===== config.mk =====
export PLATFORM = asap7
export DESIGN_NAME = mem_port_arbiter
export DESIGN_NICKNAME = d
export VERILOG_FILES = /design/src/rtl/mem_arb_pkg.sv /design/src/rtl/mem_arb_pick.sv /design/src/rtl/mem_port_arbiter.sv
export SDC_FILE = /design/constraint.sdc
export NUM_CORES = 1
export LEC_CHECK = 0
export BUFFER_PORTS_ARGS = -buffer_cell BUFx2_ASAP7_75t_R
export CORE_MARGIN = 2
export CORE_UTILIZATION = 43
export CORNER = TC
export DETAILED_ROUTE_END_ITERATION = 16
export HOLD_SLACK_MARGIN = 12.0
export PLACE_DENSITY = 0.79
export SYNTH_ARGS = -nofsm -noshare
export SYNTH_HDL_FRONTEND = slang
export SYNTH_SLANG_ARGS = --single-unit
export TNS_END_PERCENT = 50

===== constraint.sdc =====
# times in ps, capacitances in fF
create_clock -name clk -period 240 [get_ports clk]
set_input_delay 48 -clock clk [delete_from_list [all_inputs] [get_ports clk]]
set_output_delay 48 -clock clk [all_outputs]
set_load 0.5 [all_outputs]

===== src/rtl/mem_arb_pkg.sv =====
// Shared types for the memory port arbiter: lock-state encoding, owner encoding
// and the width of the starvation wait counter.
package mem_arb_pkg;

    localparam int WAIT_CNT_W = 4;

    typedef enum logic [1:0] {
        IDLE  = 2'd0,
        OWN_C = 2'd1,
        OWN_P = 2'd2
    } arb_state_t;

    typedef enum logic {
        OWNER_C = 1'b0,
        OWNER_P = 1'b1
    } owner_t;

endpackage


===== src/rtl/mem_arb_pick.sv =====
// Combinational winner select for the memory port arbiter.
// ARB_ROUND_ROBIN_EN swaps the fixed-priority/starvation-guard rules for round-robin.
module mem_arb_pick
    import mem_arb_pkg::*;
#(
    parameter int MAX_WAIT = 4
) (
    input  arb_state_t              state,
    input  logic                    c_req,
    input  logic                    p_req,
`ifdef ARB_ROUND_ROBIN_EN
    input  owner_t                  rr_last,
`else
    input  logic [WAIT_CNT_W-1:0]   wait_cnt,
`endif
    output logic                    c_win,
    output logic                    p_win
);

`ifndef ARB_ROUND_ROBIN_EN
    localparam logic [WAIT_CNT_W-1:0] WAIT_MAX = WAIT_CNT_W'(MAX_WAIT);
`endif

    always_comb begin
        c_win = 1'b0;
        p_win = 1'b0;
        // A locked owner keeps the port even against a starving P.
        if (state == OWN_C && c_req) begin
            c_win = 1'b1;
        end else if (state == OWN_P && p_req) begin
            p_win = 1'b1;
`ifdef ARB_ROUND_ROBIN_EN
        end else if (c_req && p_req) begin
            if (rr_last == OWNER_P) c_win = 1'b1;
            else                    p_win = 1'b1;
`else
        end else if (p_req && wait_cnt == WAIT_MAX) begin
            p_win = 1'b1;
`endif
        end else if (c_req) begin
            c_win = 1'b1;
        end else if (p_req) begin
            p_win = 1'b1;
        end
    end

endmodule


===== src/rtl/mem_port_arbiter.sv =====
// Two-requester arbiter for the single RAM/MMIO data port (CPU = C, peripheral = P).
// Build option ARB_ROUND_ROBIN_EN: round-robin instead of C priority + starvation guard.
//
//   state | meaning
//   IDLE  | no owner, winner chosen by priority rules
//   OWN_C | CPU holds a lock, keeps the port while c_req stays high
//   OWN_P | peripheral holds a lock, keeps the port while p_req stays high
module mem_port_arbiter
    import mem_arb_pkg::*;
#(
    parameter int WIDTH         = 16,
    parameter int RAM_ADDR_BITS = 10,
    parameter int MAX_WAIT      = 4
) (
    input  logic                     clk,
    input  logic                     rst,
    input  logic                     c_req,
    input  logic                     c_we,
    input  logic                     c_lock,
    input  logic [RAM_ADDR_BITS-1:0] c_adr,
    input  logic [WIDTH-1:0]         c_wdata,
    output logic                     c_gnt,
    output logic                     c_rvalid,
    output logic [WIDTH-1:0]         c_rdata,
    input  logic                     p_req,
    input  logic                     p_we,
    input  logic                     p_lock,
    input  logic [RAM_ADDR_BITS-1:0] p_adr,
    input  logic [WIDTH-1:0]         p_wdata,
    output logic                     p_gnt,
    output logic                     p_rvalid,
    output logic [WIDTH-1:0]         p_rdata,
    output logic                     mem_en,
    output logic                     mem_write,
    output logic                     mem_read,
    output logic [RAM_ADDR_BITS-1:0] mem_adr,
    output logic [WIDTH-1:0]         mem_wdata,
    input  logic [WIDTH-1:0]         mem_rdata
);

    arb_state_t state, state_nxt;
    logic       c_win, p_win;
    logic       tag1_v, tag2_v;
    owner_t     tag1_own, tag2_own;

`ifdef ARB_ROUND_ROBIN_EN
    owner_t rr_last;
`else
    localparam logic [WAIT_CNT_W-1:0] WAIT_MAX = WAIT_CNT_W'(MAX_WAIT);
    logic [WAIT_CNT_W-1:0] wait_cnt;
`endif

    mem_arb_pick #(
        .MAX_WAIT (MAX_WAIT)
    ) u_pick (
        .state    (state),
        .c_req    (c_req),
        .p_req    (p_req),
`ifdef ARB_ROUND_ROBIN_EN
        .rr_last  (rr_last),
`else
        .wait_cnt (wait_cnt),
`endif
        .c_win    (c_win),
        .p_win    (p_win)
    );

    always_ff @(posedge clk) begin
        if (rst) state <= IDLE;
        else     state <= state_nxt;
    end

    // An owner that drops req or takes an unlocked grant falls back to IDLE.
    always_comb begin
        c_gnt     = c_win & ~rst;
        p_gnt     = p_win & ~rst;
        state_nxt = IDLE;
        if (c_gnt) begin
            state_nxt = c_lock ? OWN_C : IDLE;
        end else if (p_gnt) begin
            state_nxt = p_lock ? OWN_P : IDLE;
        end
    end

`ifdef ARB_ROUND_ROBIN_EN
    always_ff @(posedge clk) begin
        if (rst) begin
            rr_last <= OWNER_P;
        end else if (c_gnt && !c_lock) begin
            rr_last <= OWNER_C;
        end else if (p_gnt && !p_lock) begin
            rr_last <= OWNER_P;
        end
    end
`else
    always_ff @(posedge clk) begin
        if (rst) begin
            wait_cnt <= '0;
        end else if (p_req && !p_gnt) begin
            if (wait_cnt < WAIT_MAX) wait_cnt <= wait_cnt + 1'b1;
        end else begin
            wait_cnt <= '0;
        end
    end
`endif

    // Address and write data hold across idle cycles; only the strobes drop.
    always_ff @(posedge clk) begin
        if (rst) begin
            mem_en    <= 1'b0;
            mem_write <= 1'b0;
            mem_read  <= 1'b0;
            mem_adr   <= '0;
            mem_wdata <= '0;
        end else if (c_gnt) begin
            mem_en    <= 1'b1;
            mem_write <= c_we;
            mem_read  <= ~c_we;
            mem_adr   <= c_adr;
            mem_wdata <= c_wdata;
        end else if (p_gnt) begin
            mem_en    <= 1'b1;
            mem_write <= p_we;
            mem_read  <= ~p_we;
            mem_adr   <= p_adr;
            mem_wdata <= p_wdata;
        end else begin
            mem_en    <= 1'b0;
            mem_write <= 1'b0;
            mem_read  <= 1'b0;
        end
    end

    always_ff @(posedge clk) begin
        if (rst) begin
            tag1_v   <= 1'b0;
            tag1_own <= OWNER_C;
            tag2_v   <= 1'b0;
            tag2_own <= OWNER_C;
        end else begin
            tag1_v   <= (c_gnt & ~c_we) | (p_gnt & ~p_we);
            tag1_own <= p_gnt ? OWNER_P : OWNER_C;
            tag2_v   <= tag1_v;
            tag2_own <= tag1_own;
        end
    end

    assign c_rvalid = tag2_v && (tag2_own == OWNER_C);
    assign p_rvalid = tag2_v && (tag2_own == OWNER_P);
    assign c_rdata  = mem_rdata;
    assign p_rdata  = mem_rdata;

endmodule


* Word level (Yosys, flattened, before mapping)
Index checks and enable logic that the tools add are counted. Widths: inputs -> output; s select.
Cells by class: bitwise operators 10, $lt $le $gt $ge 1, muxes and demuxes 23, eq/ne operators 3, reduce and logical (&&, ||, !) cells 9, $add $sub $neg 1
Operators with widths (number):
- $mux 16 | 2
- $mux 10 | 2
- $mux 1 | 16
- $logic_and 1x1->1 | 6
- $mux 2 | 3
- $not 1->1 | 5
- $add 4x1->4 const B | 1
- $and 1x1->1 | 4
- $eq 4x3->1 const B | 1
- $lt 4x3->1 const B | 1
- $eq 2x1->1 const B | 1
- $eq 2x2->1 const B | 1
- $reduce_bool 2->1 | 1
- $reduce_or 2->1 | 1
- $logic_not 1->1 | 1
- $or 1x1->1 | 1
Storage, ports and cells: register bits after elaboration 39, output and inout bits 65, bits of input ports 76

* Logic depth before layout (Yosys ltp)
Gate-level depths: netlist of run 1.
depth after elaboration 10, mapped depth 7, depth with buffers taken out 5

* By module
A second synthesis of run 1 with hierarchy kept.
Unflattened totals: cell total of the unflattened synthesis 270, area, all modules 30.837 um^2
Modules (own cells, without submodules):
- mem_port_arbiter | cells an instance 258, area each 29.729 um^2, instances 1
- mem_arb_pick | cells an instance 12, area each 1.108 um^2, instances 1

* Worst setup path before layout of run 1
No wires, ideal clock.
path type reg2reg, start register wait_cnt[3], end register wait_cnt[0], library setup time 20.5 ps, cell stages (with the launch flop) 8, period minus slack after synthesis 252.5 ps, data arrival time 232.0 ps, path slack -12.5 ps, cells stage by stage DFFHQNx1 > AND2x4 > AO32x1 > BUFx6f > AO21x2 > BUFx12f > INVx11 > AND4x2
On the way: longest elaborated chain between the ends 10, elaborated cells between the ends (all ways) 11, classes of those cells order compare (1); eq/ne (1); mux (3); bitwise (2); reduce/logical (4)
RTL lines:
- start: declaration | RTL line mem_port_arbiter.sv:50 | logic [WAIT_CNT_W-1:0] wait_cnt;
- start signal: assignment | RTL line mem_port_arbiter.sv:100 | if (wait_cnt < WAIT_MAX) wait_cnt <= wait_cnt + 1'b1;
- $eq 4x3->1 | RTL line mem_arb_pick.sv:37 | end else if (p_req && wait_cnt == WAIT_MAX) begin
- $logic_and 1x1->1 | RTL line mem_arb_pick.sv:37
- $mux 1 | RTL line mem_arb_pick.sv:37
- $mux 1 | RTL line mem_arb_pick.sv:30 | end else if (state == OWN_P && p_req) begin
- $mux 1 | RTL line mem_arb_pick.sv:28 | if (state == OWN_C && c_req) begin
- $and 1x1->1 | RTL line mem_port_arbiter.sv:76 | p_gnt = p_win & ~rst;
- $logic_not 1->1 | RTL line mem_port_arbiter.sv:99 | end else if (p_req && !p_gnt) begin
- $logic_and 1x1->1 | RTL line mem_port_arbiter.sv:99
- $not 1->1 (no line)
- $reduce_or 2->1 (no line)
Parallel ways exist; a longest one is shown, timed or not. A chain may end at the register's enable or synchronous reset.

* Worst setup path in the final report of run 1
start register wait_cnt[0], end output c_gnt
On the way: longest elaborated chain between the ends 6
RTL lines:
- $eq 4x3->1 | RTL line mem_arb_pick.sv:37
- $logic_and 1x1->1 | RTL line mem_arb_pick.sv:37
- $mux 1 | RTL line mem_arb_pick.sv:37
- $mux 1 | RTL line mem_arb_pick.sv:30
- $mux 1 | RTL line mem_arb_pick.sv:28
- $and 1x1->1 | RTL line mem_port_arbiter.sv:75 | c_gnt = c_win & ~rst;
- end: declaration | RTL line mem_port_arbiter.sv:22 | output logic c_gnt,
Every way passes these cells.

==> impl_metrics.yaml, run 1 <==
run_status:
  run_status: "finished, violations left"
  violations: "setup timing"
final_layout:
  final_layout_size_suffix_gt1_share_pct: 53.5
  fillers: 403
  nets: 432
  n_antenna_cell: 0
  fin_area_um2: 44.3
  instances_no_fill: 421
  synthToLayoutAreaGrowth_pct: 28.1
  final_core_util_pct: 57.5
power_and_ir_drop:
  power.internal_mw: 0.342
  p_sw_mw: 0.126
  finalPower_mw: 0.468
  p_sw_share_pct: 26.9
  ir_worst_vdd_mv: 3.09
  power_frac_comb_pct: 23.8
  cellLeakagePower_nw: 35.9
  power.share.sequential_pct: 43.9
  p_per_area_nw_per_um2: 10600
  p_clk_share_pct: 32.3
global_routing:
  grt_max_degree: 33
  grt_pass1_vias: 2461
  grt_use_total_pct: 5.71
  grt_pass1_wl_um: 1240
  gr-total-overflow: 0
floorplanning:
  rows: 32
  die_x_um: 13.0
  die_y_um: 13.0
  core-area_um2: 77.0
  dieArea_um2: 168
  io_pins: 141
  start_util_pct: 44.9
route:
  routedWlPerCell_um: 1.89
  drt_pass1_iterations: 2
  drtIter0Drc: 38
  antenna_left: 0
  routed_wirelength_um: 797
  drc_errors: 0
  via_count: 2542
  post_drt_via_cell_ratio: 6.04
timing:
  setup_viol: 28
  timing.hold.ws_ps: 13.7
  fin_crit_sh_pct: 121
  worstMarginPinSlew_ps: 117
  fin_setup_tns_ps: -636
  relSlewSlack_pct: 63.5
  skew_ps: 6.19
  rsz0062_at_grt: "yes"
  hold_viol: 0
  drv_slew: 0
  timing.final.ws_setup_ps: -49.9
  min_period_ps: 290
  clock.fmax_mhz: 3450
run:
  maxCapViolCount: 0
worst_setup_path:
  r2r_slack_ps: -24
  slowest_stage: "DFFHQNx1"
  cp.buffers_inverters: 2
  cp_slowest_stage_delay_ps: 64
  r2r_start: "wait_cnt[0]$_SDFFE_PP0N_"
  required_ps: 192
  path_class: "register to output port"
  startpoint_type: "register"
  endpoint_kind: "output port"
  cp_top_family: "compound AO/OA/AOI/OAI gates"
  critPathMaxFanout: 2
  path_cells: "AND2x4 > AO32x1 > AO21x2 > INVx11 > BUFx6f"
  arrival_ps: 242
  cp-startpoint: "wait_cnt[0]$_SDFFE_PP0N_"
clock_network:
  ctsRootBufferMaster: "BUFx2"
  h-tree-depth: 2
  clock-sinks: 38
  numCtsBuffers: 5
  clockBufferDepth: 2
  cts_tree: "done"
  clk_pin_slew_ps: 41
  insertion_delay_ps: 55
synth:
  syn_area_per_cell_um2: 0.131
  synth_cell_types: 26
  netlist_area_um2: 34.6
  synthesis.nets: 339
  yosys-top-cells-area: "DFFHQNx1, AOI211x1, BUFx2, OA21x2, NAND2x1"
  ys_ff_latch: 38
  netlist_instances: 263
  ys.flop_type: "DFFHQNx1"
  yosysTopAreaCellShare_pct: 32.1
  synthArstFlopShare_pct: 0
  synth.most_common_cell: "AOI211x1"
  yosysSeqAreaShare_pct: 32.1
  yosys-top-cells-count: "AOI211x1, BUFx2, INVx1, DFFHQNx1"
  yosysWarningCount: 1
  yosys.area.top_type: "DFFHQNx1"
placement:
  placed_cells: 378
  gp_congestion: 0.550
  dp_hpwl_um: 591
  postPlaceCellArea_um2: 39.7
  dpl_worst_slack_ps: 1.51
  portBuffers: 92
worst_hold_path:
  min_from: "c_adr[3]"
  hold_class: "input pin to register"
[flip-flops by register name, indices dropped and copies added (netlist names)]
register,count
tag1_v,1
state,2
mem_wdata,16
tag2_v,1
mem_write,1
tag1_own,1
wait_cnt,4
mem_en,1
mem_adr,10
tag2_own,1
[power by group through the flow]
stage	combinational, mW	sequential, mW	clock [mW]
finish	0.111	0.206	0.151
global route	0.119	0.206	0.158
CTS	0.111	0.206	0.153
detailed placement	0.0975	0.214	0
global placement	0.0965	0.214	0
floorplan	0.0726	0.213	0
[routing by layer]
layer / GRT usage, % / up-vias / wire length, µm
M1: - / 1036 / -
M2: 11.8 / 1253 / 303
M3: 10.5 / 147 / 336
M4: 3.24 / 106 / 94
M5: 2.61 / 0 / 62
M6: 0 / 0 / 0
M7: 0 / - / 0
[cell type report]
type	count	area, µm²	area share, %
clock inverter	1	0.102	0.230
clock buffer	7	1.01	2.27
inverter	42	2.00	4.51
timing repair buffer	138	11.2	25.3
tap	64	1.87	4.21
sequential	38	11.1	25.0
multi-input combinational	131	17.0	38.5
[cell usage in the layout, fill, tap and decap left out, drive strengths merged]
| cell | n |
|---|---|
| INV | 43 |
| DFFHQN | 38 |
| OR3 | 1 |
| OA211 | 2 |
| AO32 | 1 |
| AND4 | 1 |
| AO21 | 4 |
| OA221 | 2 |
| NAND2 | 27 |
| OA21 | 26 |
| AND3 | 4 |
| AND2 | 5 |
| BUF | 145 |
| OR2 | 1 |
| AOI211 | 51 |
| NOR2 | 3 |
| AO22 | 2 |
| XNOR2 | 1 |
[worst paths after layout]
kind | endpoint | cells past startpoint
max | c_gnt | 5
min | mem_adr[3]$_SDFFE_PP0P_ | 3
max reg2reg | mem_wdata[9]$_SDFFE_PP0P_ | 7
min reg2reg | tag2_own$_SDFF_PP0_ | 1
[timing repair]
action	in CTS	in global routing
gates resized for setup	14	3
setup endpoints to repair	27	30
cloned	3	0
hold buffers	22	4
endpoints found under the hold margin	22	4
pin swaps	4	4
setup buffers	6	2
[cell families (layout without fill, tap and decap cells)]
family	after synthesis	after routing	synth area share [%]
flip-flops	38	38	32.1
AO/OA/AOI/OAI	88	88	37.8
XOR/XNOR	1	1	0.464
AND/OR/NAND/NOR	42	42	11.1
buffers and inverters	94	188	18.6
[tightest hold or removal path, cell delays in order]
cell      delay, ps
BUFx2            16
AOI211x1         12
AOI211x1         11
Power figures use the tool's default switching activity.
==> inputs of run 2 (changes only) <==
--- a/config.mk
+++ b/config.mk
@@ -5,7 +5,7 @@
 export SDC_FILE = /design/constraint.sdc
 export NUM_CORES = 1
 export LEC_CHECK = 0
-export BUFFER_PORTS_ARGS = -buffer_cell BUFx2_ASAP7_75t_R
+export BUFFER_PORTS_ARGS = -buffer_cell BUFx3_ASAP7_75t_R
 export CORE_MARGIN = 2
 export CORE_UTILIZATION = 43
 export CORNER = TC
==> run 2 against run 1 <==
Net effect:
- the flow still finishes with violations (setup timing)
- final area rose by 0.76%
- via count fell by 1.7%
- global-route usage barely moved
- clock skew fell by 1.6 ps
- setup slack improved by 5.5 ps
- routed wire length fell by 1.3%
- clock power fell by 12%
- die area did not move
- critical path depth did not move
- critical endpoint unchanged
- largest power group unchanged
==> impl_metrics.yaml, run 2 (synthesized netlist as in run 1, its figures left out) <==
final_layout:
  top_register: "mem_wdata"
  synthToLayoutAreaGrowth_pct: 29.1
  final_cell_mix: "BUFx3, AOI211x1, INVx1"
  final_layout_size_suffix_gt1_share_pct: 53.1
  top_regs: "mem_wdata x16, mem_adr x10, wait_cnt x4"
  n_antenna_cell: 0
  final_core_util_pct: 58.0
  layout.cells.most_common: "BUFx3"
  fillers: 391
  nets: 429
  largest_register_ffs: 16
  instances_no_fill: 418
power_and_ir_drop:
  power_frac_comb_pct: 25.8
  cellLeakagePower_nw: 37.2
  p_sw_mw: 0.122
  p_per_area_nw_per_um2: 10200
  p_clk_share_pct: 29.1
  finalPower_mw: 0.456
  power.share.sequential_pct: 45.1
  ir_worst_vdd_mv: 2.50
  power.internal_mw: 0.334
  p_sw_share_pct: 26.7
floorplanning:
  rows: 32
  core-area_um2: 77.0
  start_util_pct: 44.9
  io_pins: 141
  dieArea_um2: 168
  die_y_um: 13.0
  die_x_um: 13.0
worst_setup_path:
  arrival_ps: 236
  cp.buffers_inverters: 2
  reg2reg_depth: 6
  cp_slowest_stage_delay_ps: 62
  timing.rr.end: "mem_adr[5]$_SDFFE_PP0P_"
  r2r_slack_ps: -13
  endpoint_kind: "output port"
  slowest_stage: "DFFHQNx1"
  r2r_start: "wait_cnt[3]$_SDFFE_PP0N_"
  path_cells: "AND2x4 > AO32x1 > AO21x2 > INVx11 > BUFx6f"
  required_ps: 192
  critPathMaxFanout: 2
  cp_top_family: "compound AO/OA/AOI/OAI gates"
  startpoint_type: "register"
  path_class: "register to output port"
route:
  antenna_left: 0
  routedWlPerCell_um: 1.88
  drt_pass1_iterations: 4
  drc_errors: 0
  drtIter0Drc: 53
  routed_wirelength_um: 787
  via_count: 2499
  post_drt_via_cell_ratio: 5.98
clock_network:
  cts_tree: "done"
  ctsRootBufferMaster: "BUFx2"
  numCtsBuffers: 5
  clock-sinks: 38
  insertion_delay_ps: 53
  clockBufferDepth: 2
  clk_pin_slew_ps: 37
  h-tree-depth: 2
global_routing:
  grt_pass1_wl_um: 1240
  grt_max_degree: 56
  gr-total-overflow: 0
  grt_use_total_pct: 5.71
  grt_pass1_vias: 2485
timing:
  skew_ps: 4.62
  hold_viol: 0
  relSlewSlack_pct: 65.6
  rsz0062_at_grt: "yes"
  fin_crit_sh_pct: 119
  setup_viol: 27
  timing.final.ws_setup_ps: -44.4
  fin_setup_tns_ps: -301
  drv_slew: 0
  worstMarginPinSlew_ps: 110
  clock.fmax_mhz: 3520
  min_period_ps: 284
  timing.hold.ws_ps: 23.9
worst_hold_path:
  min_from: "c_lock"
  hold_path_end: "state[0]$_SDFF_PP0_"
  whs_path_depth: 3
  hold_class: "input pin to register"
run_status:
  violations: "setup timing"
  run_status: "finished, violations left"
placement:
  dp_hpwl_um: 588
  gp_congestion: 0.539
  portBuffers: 92
  placed_cells: 377
run:
  maxCapViolCount: 0
-- run 2: cell count changes in the layout (fill, tap and decap cells not counted), sizes merged --
cell,before,now
BUF,145,142
-- run 2: per-stage QoR --
stage	worst slack (ps)	cell area, µm²
CTS	-45.0	44.4
detailed placement	0.486	41.0
global placement	4.98	41.0
global route	-53.2	44.6
finish	-44.4	44.6
floorplan	-9.66	34.6
-- run 2: how the worst max path moves through the flow --
stage          slack [ps]  depth (start not counted)                      from                          to
6_report              -44                          5  wait_cnt[3]$_SDFFE_PP0N_                       c_gnt
5_1_grt               -53                          5  wait_cnt[0]$_SDFFE_PP0N_                       c_gnt
4_1_cts               -45                          5  wait_cnt[3]$_SDFFE_PP0N_                       c_gnt
3_5_place_dp          0.5                          5  wait_cnt[0]$_SDFFE_PP0N_  mem_wdata[11]$_SDFFE_PP0P_
3_3_place_gp            5                          5  wait_cnt[0]$_SDFFE_PP0N_     mem_adr[7]$_SDFFE_PP0P_
2_1_floorplan         -10                          7  wait_cnt[3]$_SDFFE_PP0N_    wait_cnt[0]$_SDFFE_PP0N_
-- run 2: layer usage --
| layer | wire (µm) | part of all wire (%) | vias up | global-route usage, % |
|---|---|---|---|---|
| M6 | 0 | 0 | 0 | 0 |
| M3 | 333 | 42 | 149 | 10.6 |
| M5 | 72 | 9.1 | 0 | 2.90 |
| M7 | 0 | 0 | - | 0 |
| M1 | - | - | 1030 | - |
| M4 | 106 | 13 | 97 | 3.78 |
| M2 | 274 | 35 | 1223 | 10.9 |
-- run 2: repair_timing --
action	4_1_cts	5_1_grt
setup buffers	4	0
hold buffers	26	3
hold endpoints to repair	26	3
pin swaps	2	3
gates resized for setup	4	0
endpoints found under the setup margin	27	29
-- run 2: power groups by stage --
stage	Combinational, mW	Clock [mW]	Sequential, mW
after floorplan	0.0726	0	0.213
after global placement	0.107	0	0.214
after detailed placement	0.108	0	0.214
after CTS	0.118	0.135	0.206
after global routing	0.125	0.140	0.206
final	0.118	0.133	0.206
-- run 2: area by class of cell --
cell class              count  area, µm²  share of cell area (%)
flip-flops and latches     38       11.1                    24.8
well taps                  64       1.87                    4.18
clock buffers               7      0.875                    1.96
repair buffers            135       11.7                    26.2
multi-input cells         131       17.0                    38.2
clock inverters             1     0.0729                   0.163
inverters                  42       2.00                    4.48
-- run 2: tightest hold or removal path, stage by stage --
cell and delay (ps):
BUFx2 15, BUFx3 16, AND2x2 18
==> inputs of run 3 (changes only) <==
--- a/config.mk
+++ b/config.mk
@@ -7,11 +7,13 @@
 export LEC_CHECK = 0
 export BUFFER_PORTS_ARGS = -buffer_cell BUFx3_ASAP7_75t_R
 export CORE_MARGIN = 2
-export CORE_UTILIZATION = 43
+export CORE_UTILIZATION = 44
 export CORNER = TC
+export CTS_BUF_LIST = BUFx4_ASAP7_75t_R BUFx8_ASAP7_75t_R
 export DETAILED_ROUTE_END_ITERATION = 16
 export HOLD_SLACK_MARGIN = 12.0
-export PLACE_DENSITY = 0.79
+export PLACE_DENSITY = 0.8
+export SKIP_LAST_GASP = 1
 export SYNTH_ARGS = -nofsm -noshare
 export SYNTH_HDL_FRONTEND = slang
 export SYNTH_SLANG_ARGS = --single-unit
==> run 3 against run 2 <==
Net effect:
- the flow still finishes with violations (setup timing)
- largest cell class unchanged
- clock skew is 1.8 ps lower
- critical endpoint unchanged
- via count down 2.3%
- sequential share of layout area up 1.2 points
- routed wire length shrank 0.76%
- cell count decreased by 6.2%
- largest power group unchanged
- final area shrank 4.7%
==> impl_metrics.yaml, run 3 (synthesized netlist as in run 1, its figures left out) <==
clock_network:
  cts_tree: "done"
  clock-sinks: 38
  clockBufferDepth: 2
  numCtsBuffers: 5
  clk_pin_slew_ps: 22
  insertion_delay_ps: 54
  ctsRootBufferMaster: "BUFx4"
  h-tree-depth: 2
route:
  routedWlPerCell_um: 1.99
  drc_errors: 0
  routed_wirelength_um: 781
  via_count: 2442
  post_drt_via_cell_ratio: 6.23
  drt_pass1_iterations: 2
  drtIter0Drc: 33
  antenna_left: 0
final_layout:
  top_regs: "mem_wdata x16, mem_adr x10, wait_cnt x4"
  instances_no_fill: 392
  final_cell_mix: "BUFx3, AOI211x1, INVx1"
  n_antenna_cell: 0
  fin_area_um2: 42.5
  largest_register_ffs: 16
  final_layout_size_suffix_gt1_share_pct: 49.4
  top_register: "mem_wdata"
  layout.cells.most_common: "BUFx3"
  nets: 405
  synthToLayoutAreaGrowth_pct: 23.0
  fillers: 382
placement:
  gp_congestion: 0.549
  dp_hpwl_um: 611
  placed_cells: 377
  portBuffers: 92
  postPlaceCellArea_um2: 41.0
power_and_ir_drop:
  ir_worst_vdd_mv: 3.02
  cellLeakagePower_nw: 34.9
  finalPower_mw: 0.426
  p_per_area_nw_per_um2: 10000
timing:
  fin_crit_sh_pct: 118
  clock.fmax_mhz: 3540
  rsz0062_at_grt: "yes"
  drv_slew: 0
  fin_setup_tns_ps: -128
  hold_viol: 0
  min_period_ps: 282
  setup_viol: 18
  skew_ps: 2.84
  timing.final.ws_setup_ps: -42.2
  worstMarginPinSlew_ps: 118
  relSlewSlack_pct: 63.3
floorplanning:
  die_x_um: 12.9
  core-area_um2: 76.0
  start_util_pct: 45.5
  dieArea_um2: 165
  rows: 32
  io_pins: 141
  die_y_um: 12.9
worst_setup_path:
  slowest_stage: "DFFHQNx1"
  path_class: "register to output port"
  required_ps: 192
  reg2reg_depth: 6
  critPathMaxFanout: 2
  timing.rr.end: "mem_adr[9]$_SDFFE_PP0P_"
  r2r_slack_ps: -8
  endpoint_kind: "output port"
  path_cells: "AND2x4 > AO32x1 > AO21x2 > INVx11 > BUFx3"
  arrival_ps: 234
  cp_slowest_stage_delay_ps: 58
  r2r_start: "wait_cnt[0]$_SDFFE_PP0N_"
  startpoint_type: "register"
global_routing:
  grt_pass1_wl_um: 1220
  grt_max_degree: 28
  grt_pass1_vias: 2387
  gr-total-overflow: 0
  grt_use_total_pct: 5.75
worst_hold_path:
  hold_path_end: "mem_wdata[6]$_SDFFE_PP0P_"
  min_from: "c_wdata[6]"
  hold_class: "input pin to register"
  whs_path_depth: 3
run:
  maxCapViolCount: 0
run_status:
  run_status: "finished, violations left"
  violations: "setup timing"
-- run 3: worst max-delay path: cells and delay by family, from the launching register on --
kind,cells,cell delay (ps)
buf+inv,2,26
simple gates,1,26
compound gates,2,70
flops,1,58
-- run 3: worst max-delay path by stage --
stage	startpoint	to	slack (ps)	cells after the start
6_report	wait_cnt[0]$_SDFFE_PP0N_	c_gnt	-42	5
5_1_grt	wait_cnt[0]$_SDFFE_PP0N_	c_gnt	-47	5
4_1_cts	wait_cnt[3]$_SDFFE_PP0N_	c_gnt	-43	5
3_5_place_dp	wait_cnt[0]$_SDFFE_PP0N_	mem_wdata[11]$_SDFFE_PP0P_	0.2	5
3_3_place_gp	wait_cnt[0]$_SDFFE_PP0N_	mem_adr[4]$_SDFFE_PP0P_	5	5
2_1_floorplan	wait_cnt[3]$_SDFFE_PP0N_	wait_cnt[0]$_SDFFE_PP0N_	-10	7
-- run 3: what timing repair did --
item / CTS / global route
hold endpoints to repair: 3 / 1
endpoints found under the setup margin: 23 / 28
setup buffers: 4 / 1
hold buffers: 3 / 1
pin swaps: 3 / 2
gates resized for setup: 3 / 0
-- run 3: area by class of cell --
class / count / area [µm²] / share of cell area (%)
repair buffers: 111 / 9.84 / 23.1
well taps: 64 / 1.87 / 4.39
inverters: 42 / 2.00 / 4.70
clock buffers: 6 / 0.685 / 1.61
flip-flops and latches: 38 / 11.1 / 26.1
multi-input cells: 131 / 17.0 / 40.1
-- run 3: stage by stage --
| step | hold WS [ps] | setup WS (ps) | util [%] |
|---|---|---|---|
| finish | 14.0 | -42.2 | 55.9 |
| global route | 12.6 | -47.0 | 55.9 |
| CTS | 12.5 | -42.7 | 55.7 |
| detailed placement | 49.8 | 0.210 | 53.9 |
| global placement | 49.0 | 4.83 | 53.9 |
| floorplan | 48.9 | -9.66 | - |
-- run 3: where the power goes --
group | internal, mW | switching (mW) | leakage (nW)
clock | 0.0518 | 0.0568 | 0.836
combinational | 0.0620 | 0.0488 | 25.5
sequential | 0.200 | 0.00631 | 8.58
total | 0.314 | 0.112 | 34.9
-- run 3: per-layer routing --
| metal | part of all wire [%] | up-vias | GRT usage [%] | routed length, µm |
|---|---|---|---|---|
| M2 | 37 | 1194 | 12.1 | 292 |
| M5 | 9.9 | 8 | 3.20 | 77 |
| M7 | 0 | - | 0 | 0 |
| M1 | - | 980 | - | - |
| M4 | 14 | 90 | 3.94 | 112 |
| M6 | 0 | 0 | 0.0746 | 0 |
| M3 | 38 | 170 | 9.38 | 297 |
